### config.mk
export PLATFORM = asap7
export DESIGN_NAME = regfile_writeback_flat
export DESIGN_NICKNAME = d
export VERILOG_FILES = /design/src/rtl/regfile_writeback_if.sv /design/src/rtl/regfile_writeback.sv /design/src/flat_wrapper.sv
export SDC_FILE = /design/constraint.sdc
export NUM_CORES = 2
export LEC_CHECK = 0
export ABC_AREA = 1
export BUFFER_PORTS_ARGS = -buffer_cell BUFx2_ASAP7_75t_R
export CAP_MARGIN = 20
export CORE_UTILIZATION = 40
export CORNER = TC
export CTS_CLUSTER_DIAMETER = 40
export DETAILED_ROUTE_END_ITERATION = 7
export PLACE_DENSITY = 0.66
export SYNTH_ARGS = -nofsm -noshare
export SYNTH_HDL_FRONTEND = slang
export SYNTH_SLANG_ARGS = --single-unit
export TNS_END_PERCENT = 5
### constraint.sdc
# times in ps, capacitances in fF
create_clock -name clk -period 705 [get_ports clk]
set_clock_uncertainty 20 [all_clocks]
set_input_delay 176.25 -clock clk [delete_from_list [all_inputs] [get_ports clk]]
set_output_delay 176.25 -clock clk [all_outputs]
set_load 5 [all_outputs]
### src/rtl/regfile_writeback_if.sv
// Write-back / register-read bundle between the datapath and the register file.
interface regfile_writeback_if #(
  parameter int DATA_W = 32
);
  logic              regwrite;
  logic [1:0]        wb_sel;
  logic [4:0]        rd;
  logic [DATA_W-1:0] alu_result;
  logic [DATA_W-1:0] mem_rdata;
  logic              mem_valid;
  logic [DATA_W-1:0] pc_plus4;
  logic [DATA_W-1:0] imm;
  logic [4:0]        rs1;
  logic [4:0]        rs2;
  logic [DATA_W-1:0] read_data1;
  logic [DATA_W-1:0] read_data2;
  logic              stall;
  logic              wb_valid;
  logic [4:0]        wb_rd;
  logic [DATA_W-1:0] wb_data;
  logic              mem_error;

  modport master (
    output regwrite, wb_sel, rd, alu_result, mem_rdata, mem_valid, pc_plus4, imm, rs1, rs2,
    input  read_data1, read_data2, stall, wb_valid, wb_rd, wb_data, mem_error
  );

  modport slave (
    input  regwrite, wb_sel, rd, alu_result, mem_rdata, mem_valid, pc_plus4, imm, rs1, rs2,
    output read_data1, read_data2, stall, wb_valid, wb_rd, wb_data, mem_error
  );
endinterface

### src/rtl/regfile_writeback.sv
// 32-entry register file with write-back source select, read bypass,
// a late-load wait FSM with timeout, and a registered commit trace.
module regfile_writeback #(
  parameter int DATA_W  = 32,
  parameter int TIMEOUT = 15
) (
  input logic                clk,
  input logic                rst_n,
  regfile_writeback_if.slave bus
);
  typedef enum logic {IDLE, WAIT_MEM} state_t;

  localparam logic [7:0] CNT_LAST = 8'(TIMEOUT - 1);

  state_t            state;
  logic [7:0]        cnt;
  logic [4:0]        pend_rd;
  logic [DATA_W-1:0] regs [32];

  logic              commit;
  logic [4:0]        commit_rd;
  logic [DATA_W-1:0] commit_data;
  logic [DATA_W-1:0] sel_data;
  logic              stall;

  logic              trace_valid;
  logic [4:0]        trace_rd;
  logic [DATA_W-1:0] trace_data;
  logic              err;

  always_comb begin
    case (bus.wb_sel)
      2'b00:   sel_data = bus.alu_result;
      2'b01:   sel_data = bus.mem_rdata;
      2'b10:   sel_data = bus.pc_plus4;
      default: sel_data = bus.imm;
    endcase
  end

  // In WAIT_MEM only mem_valid/mem_rdata matter; the latched rd is the target.
  always_comb begin
    commit      = 1'b0;
    commit_rd   = bus.rd;
    commit_data = sel_data;
    stall       = 1'b0;
    if (state == IDLE) begin
      if (bus.regwrite) begin
        if (bus.wb_sel != 2'b01 || bus.mem_valid) commit = 1'b1;
        else                                     stall  = 1'b1;
      end
    end else begin
      commit_rd   = pend_rd;
      commit_data = bus.mem_rdata;
      if (bus.mem_valid) commit = 1'b1;
      else               stall  = 1'b1;
    end
  end

  function automatic logic [DATA_W-1:0] read_port(input logic [4:0] idx);
    if (idx == 5'd0)                        return '0;
    else if (commit && commit_rd == idx)    return commit_data;
    else                                    return regs[idx];
  endfunction

  assign bus.read_data1 = read_port(bus.rs1);
  assign bus.read_data2 = read_port(bus.rs2);
  assign bus.stall      = stall;
  assign bus.wb_valid   = trace_valid;
  assign bus.wb_rd      = trace_rd;
  assign bus.wb_data    = trace_data;
  assign bus.mem_error  = err;

  always_ff @(posedge clk or negedge rst_n) begin
    if (!rst_n) begin
      state       <= IDLE;
      cnt         <= '0;
      pend_rd     <= '0;
      trace_valid <= 1'b0;
      trace_rd    <= '0;
      trace_data  <= '0;
      err         <= 1'b0;
      for (int unsigned i = 0; i < 32; i++) regs[i[4:0]] <= '0;
    end else begin
      trace_valid <= commit;
      if (commit) begin
        trace_rd   <= commit_rd;
        trace_data <= commit_data;
        if (commit_rd != 5'd0) regs[commit_rd] <= commit_data;
      end
      case (state)
        IDLE: begin
          if (bus.regwrite && bus.wb_sel == 2'b01 && !bus.mem_valid) begin
            state   <= WAIT_MEM;
            pend_rd <= bus.rd;
            cnt     <= '0;
          end
        end
        WAIT_MEM: begin
          if (bus.mem_valid) begin
            state <= IDLE;
          end else if (cnt == CNT_LAST) begin
            state <= IDLE;
            err   <= 1'b1;
            cnt   <= '0;
          end else begin
            cnt <= cnt + 8'd1;
          end
        end
        default: state <= IDLE;
      endcase
    end
  end
endmodule

### src/flat_wrapper.sv
// flat-port wrapper written by rule: the top's interface ports become plain ports
module regfile_writeback_flat 
#(
  parameter int DATA_W  = 32,
  parameter int TIMEOUT = 15
)
  (clk, rst_n, bus_regwrite, bus_wb_sel, bus_rd, bus_alu_result, bus_mem_rdata, bus_mem_valid, bus_pc_plus4, bus_imm, bus_rs1, bus_rs2, bus_read_data1, bus_read_data2, bus_stall, bus_wb_valid, bus_wb_rd, bus_wb_data, bus_mem_error);
  regfile_writeback_if #(.DATA_W(DATA_W)) bus_i ();
  input logic clk;
  input logic rst_n;
  input wire logic [$bits(bus_i.regwrite)-1:0] bus_regwrite;
  input wire logic [$bits(bus_i.wb_sel)-1:0] bus_wb_sel;
  input wire logic [$bits(bus_i.rd)-1:0] bus_rd;
  input wire logic [$bits(bus_i.alu_result)-1:0] bus_alu_result;
  input wire logic [$bits(bus_i.mem_rdata)-1:0] bus_mem_rdata;
  input wire logic [$bits(bus_i.mem_valid)-1:0] bus_mem_valid;
  input wire logic [$bits(bus_i.pc_plus4)-1:0] bus_pc_plus4;
  input wire logic [$bits(bus_i.imm)-1:0] bus_imm;
  input wire logic [$bits(bus_i.rs1)-1:0] bus_rs1;
  input wire logic [$bits(bus_i.rs2)-1:0] bus_rs2;
  output wire logic [$bits(bus_i.read_data1)-1:0] bus_read_data1;
  output wire logic [$bits(bus_i.read_data2)-1:0] bus_read_data2;
  output wire logic [$bits(bus_i.stall)-1:0] bus_stall;
  output wire logic [$bits(bus_i.wb_valid)-1:0] bus_wb_valid;
  output wire logic [$bits(bus_i.wb_rd)-1:0] bus_wb_rd;
  output wire logic [$bits(bus_i.wb_data)-1:0] bus_wb_data;
  output wire logic [$bits(bus_i.mem_error)-1:0] bus_mem_error;
  assign bus_i.regwrite = bus_regwrite;
  assign bus_i.wb_sel = bus_wb_sel;
  assign bus_i.rd = bus_rd;
  assign bus_i.alu_result = bus_alu_result;
  assign bus_i.mem_rdata = bus_mem_rdata;
  assign bus_i.mem_valid = bus_mem_valid;
  assign bus_i.pc_plus4 = bus_pc_plus4;
  assign bus_i.imm = bus_imm;
  assign bus_i.rs1 = bus_rs1;
  assign bus_i.rs2 = bus_rs2;
  assign bus_read_data1 = bus_i.read_data1;
  assign bus_read_data2 = bus_i.read_data2;
  assign bus_stall = bus_i.stall;
  assign bus_wb_valid = bus_i.wb_valid;
  assign bus_wb_rd = bus_i.wb_rd;
  assign bus_wb_data = bus_i.wb_data;
  assign bus_mem_error = bus_i.mem_error;
  regfile_writeback #(.DATA_W(DATA_W), .TIMEOUT(TIMEOUT)) u_core (.clk(clk), .rst_n(rst_n), .bus(bus_i));
endmodule
-- Yosys cells after proc, flatten, opt, wreduce, memory -nomap -nowiden
Index checks and enable logic that the tools add are counted.
- input bits: 149
- register bits: 1077
- logic and storage cells: 104
- equality and inequality tests: 8
- reductions and logical operators: 15
- bitwise logic cells: 5
- magnitude comparators: 4
- multiplexer cells: 32
- add/subtract/negate cells: 1
- operators with widths (operator ; number):
    1024-bit bitwise mux ; 1
    32-bit binary-select mux with 5-bit select ; 2
    32-bit two-way mux ; 10
    32-bit demux with 5-bit select ; 1
    32-bit one-hot mux with 3 select lines ; 1
    8-bit two-way mux ; 3
    6-bit greater-or-equal comparator, second input constant ; 3
    5-bit NOT with 6-bit output ; 3
    8-bit one-hot mux with 2 select lines ; 1
    1-bit two-way mux ; 11
    5-bit == test ; 2
    5-bit zero test ; 2
    8-bit by 1-bit adder with 8-bit output, second input constant ; 1
    8-bit by 4-bit == test with 1-bit output, second input constant ; 1
    6-bit by 1-bit less-than comparator with 1-bit output, second input constant ; 1
    2-bit AND reduction ; 3
    1-bit logical AND ; 5
    5-bit two-way mux ; 1
    5-bit nonzero test ; 1
    2-bit != test, second input constant ; 2
    3-bit AND reduction ; 1
    2-bit by 1-bit == test with 1-bit output, second input constant ; 1
    2-bit == test, second input constant ; 1
    2-bit zero test ; 1
    5 further kinds ; 6

-- Depth between registers and ports, before layout
- depth in word-level cells: 8
- mapped depth: 12

-- Least setup slack after synthesis
Ideal clock, no wire load.
- path type: input-to-output
- start: input port bus_rs2[2]
- end: output port bus_read_data2[5]
- stages on the path: 10
- data required time: 508.8 ps
- arrival: 457.7 ps
- path buffers: 3
- slack: 51.0 ps
- cells stage by stage: BUFx3 INVx1 NOR2x1 INVx1 BUFx2 BUFx2 AOI21x1 NOR2x1 AOI21x1 AOI21x1
- longest elaborated chain between the ends: 6
- RTL lines (what ; RTL line ; text):
    start: declaration ; flat_wrapper.sv:20 ; input wire logic [$bits(bus_i.rs2)-1:0] bus_rs2;
    5-bit NOT with 6-bit output (not written as such) ; regfile_writeback.sv:62 ; else return regs[idx];
    32-bit binary-select mux with 5-bit select ; regfile_writeback.sv:62 ;
    32-bit two-way mux (not written as such) (2 in a row) ; regfile_writeback.sv:62 ;
    32-bit two-way mux ; regfile_writeback.sv:61 ; else if (commit && commit_rd == idx) return commit_data;
    32-bit two-way mux * ; regfile_writeback.sv:60 ; if (idx == 5'd0) return '0;
    end: declaration ; flat_wrapper.sv:22 ; output wire logic [$bits(bus_i.read_data2)-1:0] bus_read_data2;
Every way passes the cells marked *; elsewhere a longest branch is shown, timed or not. The select of a mux whose other input is x is not followed.

-- Worst setup path in the final report
- start: input port bus_rs2[0]
- end: output port bus_read_data2[7]
Same word-level chain as after synthesis.

==> results.cfg <==
[status]
failed_checks = slew limit, setup timing
status = finished, violations left

[sta]
rsz0062_at_grt = true
max-slew-margin-rel_pct = -4.14
finalMaxSlewViolations = 28
fmax_mhz = 1340
fin_ws_ps = -39.7
finalHoldViolCount = 0
fin_crit_sh_pct = 106
tns_ps = -917
tightestPinTransition_ps = 333
setup_viol = 44
min_period_ps = 745

[clock_network]
cts_buffers = 66
cts.reportedPaths.clkPinSlew_ps = 15
cts_buffer_depth = 3
cts_max_level = 3
clockRootBuffer = BUFx16f
clkLatencyLatePin_ps = 101
tritoncts = done
clock-sinks = 1045

[routing]
via_count = 87500
drt_iter0_markers = 1592
routed_wl_um = 36000
via_per_inst = 8.55
ant_nets = 0
firstDrtPassIters = 4
drcViolationCount = 0
wl_per_cell_um = 3.51

[flow_run]
maxCapViolCount = 0

[floorplanning]
die_h_um = 54.8
pin_count = 253
initial_utilization_pct = 40.1
die-area_mm2 = 0.00300
core_mm2 = 0.00278
die-width_um = 54.8
num_rows = 195

[synthesis]
ys_types = 30
synthCells = 8504
syn_avg_cell_area_um2 = 0.131
seq_area_frac_synth_pct = 35.5
ys_warn_count = 1
syn_area_mm2 = 0.00111
ys_ff_latch = 1045

[placed_design]
numPortBuffers = 252
gp_congestion = 0.635
dp_hpwl_um = 25100

[worst_hold_path]
min_from = u_core.regs[760]$_DFFE_PN0P_
worstHoldEndpoint = u_core.regs[760]$_DFFE_PN0P_
hold_class = register to register
min_path_cells = 1

[power_and_ir_drop]
vdd_ir_drop_max_mv = 4.21
p_per_area_mw_per_mm2 = 6230
p_leak_nw = 857
power_w = 0.00773

[setup_path]
cp.arrival_ps = 548
ff2ff_path_depth = 13
path_class = input port to primary output
critPathLaunchType = input port
r2r_setup_slack_ps = 135
rr_endpoint = u_core.regs[860]$_DFFE_PN0P_
r2r_start = u_core.state$_DFF_PN0_
endpoint_kind = primary output
crit_required_ps = 509
crit_fanout = 33

[final_layout]
drive_gt1_share_pct = 13.2
syn_to_final_growth_pct = 11.3
fin_nets = 9752
diodes = 0

[grt]
grt_pass1_vias = 73500
grt_usage_pct = 13.9
grt_pass1_wl_um = 50100
grt_max_degree = 135
grt_overflow = 0
==> final cells by class <==
class | count | area, µm²
inverters | 490 | 22.0
flip-flops and latches | 1045 | 396
multi-input cells | 6179 | 638
tie cells | 1045 | 45.7
clock buffers | 87 | 31.3
repair inverters | 1 | 0.102
fillers | 13600 | 1540
clock inverters | 33 | 4.48
well taps | 587 | 17.1
repair buffers | 775 | 85.9
==> cells by family (layout without fill, tap and decap cells) <==
logic type | after synthesis | count (layout) | share of synthesized area, %
xor gates and xnor gates | 3 | 3 | 0.0432
other | 1 | 1045 | 0.00392
and+or+nand+nor | 2931 | 2931 | 23.6
buffers and inverters | 1279 | 1386 | 7.40
DFF | 1045 | 1045 | 35.5
AOI/OAI and AO/OA | 3245 | 3245 | 33.4
==> layout by cell type, fill, tap and decap left out, types with 21 or more instances in the layout <==
cell type and count:
DFFASRHQNx1 1045, BUFx10 30, AND2x2 76, BUFx3 310
BUFx2 213, BUFx24 61, NOR2x1 845, BUFx6f 191
OR2x2 46, OA21x2 167, NAND3x1 66, NAND2x1 1776
OR3x1 42, OAI21x1 1743, AO21x2 27, AO21x1 232
AOI21x1 999, AOI22x1 32, AND3x1 21, TIEHIx1 1045
AOI211x1 35, INVx1 475, NOR2x2 43
==> registers in the layout, indices dropped and copies added, names as in the netlist <==
signal and count:
u_core.bus.mem_error 1, u_core.bus.wb_data 32, u_core.bus.wb_rd 5, u_core.bus.wb_valid 1, u_core.cnt 8, u_core.pend_rd 5
u_core.regs 992, u_core.state 1
==> critical path, stage by stage <==
cell and delay, ps:
BUFx8 23, INVx6 24, BUFx16f 28, BUFx6f 27, BUFx12f 20, AO21x1 40, AOI21x1 16, NOR2x1 25
AOI21x1 20, AOI21x1 16, AOI21x1 17, BUFx2 34
==> timing repair <==
item / CTS / global route
setup buffers: 7 / 22
gates resized for setup: 65 / 72
gates cloned: 4 / 8
pin swaps: 4 / 31
setup endpoints to repair: 65 / 64
hold buffers: 0 / 0
==> power by group <==
part,switching (W),internal [W],total [W]
Combinational,0.00150,0.000998,0.00249
Sequential,0.000852,0.00265,0.00350
Clock,0.000721,0.00102,0.00174
==> cell usage after synthesis <==
cell,count,area (µm²)
AOI21x1,999,117
AND3x1,21,1.84
AO21x1,259,22.7
OR3x1,42,3.67
OAI22x1,2,0.292
OA21x2,167,17.0
AND2x2,78,6.82
NAND3x1,66,10.6
NOR2x1,860,75.2
BUFx4,16,1.63
OAI21x1,1743,203
OR4x1,1,0.102
OR5x1,2,0.233
INVx1,488,21.3
TIEHIx1,1,0.0437
INVx2,2,0.117
BUFx4f,3,0.350
NOR3x1,8,1.28
AOI221x1,8,1.63
BUFx3,151,13.2
BUFx2,605,44.1
AOI211x1,35,6.12
NOR2x2,28,4.08
DFFASRHQNx1,1045,396
AOI22x1,32,4.67
NAND2x1,1779,156
OR2x2,46,4.02
BUFx6f,5,0.729
BUFx5,9,1.05
XOR2x2,3,0.481
==> metrics by stage <==
stage | hold slack (ps) | instances | utilization, % | cell area [µm²] | setup slack [ps]
2_1_floorplan | 33.7 | 9548 | - | 1160 | 51.0
3_3_place_gp | 36.6 | 10100 | 43.0 | 1190 | -19.6
3_5_place_dp | 36.1 | 10100 | 43.0 | 1190 | -16.9
4_1_cts | 32.4 | 10200 | 44.4 | 1230 | -5.80
5_1_grt | 37.8 | 10200 | 44.7 | 1240 | -29.9
6_report | 36.4 | 10200 | 44.7 | 1240 | -39.7
==> worst max-delay path by stage <==
stage,from,depth (start not counted),endpoint,slack (ps)
2_1_floorplan,bus_rs2[2],10,bus_read_data2[5],51
3_5_place_dp,bus_rs2[0],10,bus_read_data2[23],-17
6_report,bus_rs2[0],12,bus_read_data2[7],-40
3_3_place_gp,bus_rs1[1],11,bus_read_data1[7],-20
4_1_cts,bus_rs2[0],12,bus_read_data2[10],-6
5_1_grt,bus_rs2[0],13,bus_read_data2[3],-30
==> metal layers <==
| metal | routed length (µm) | part of all wire (%) | track usage (%) |
|---|---|---|---|
| M2 | 11500 | 32 | 31.9 |
| M3 | 17300 | 48 | 27.8 |
| M4 | 5970 | 17 | 5.52 |
| M5 | 1070 | 3.0 | 2.71 |
| M6 | 45 | 0.13 | 0.0955 |
| M7 | 1 | 0.0028 | 0 |
(Power assumes the default switching activity.)
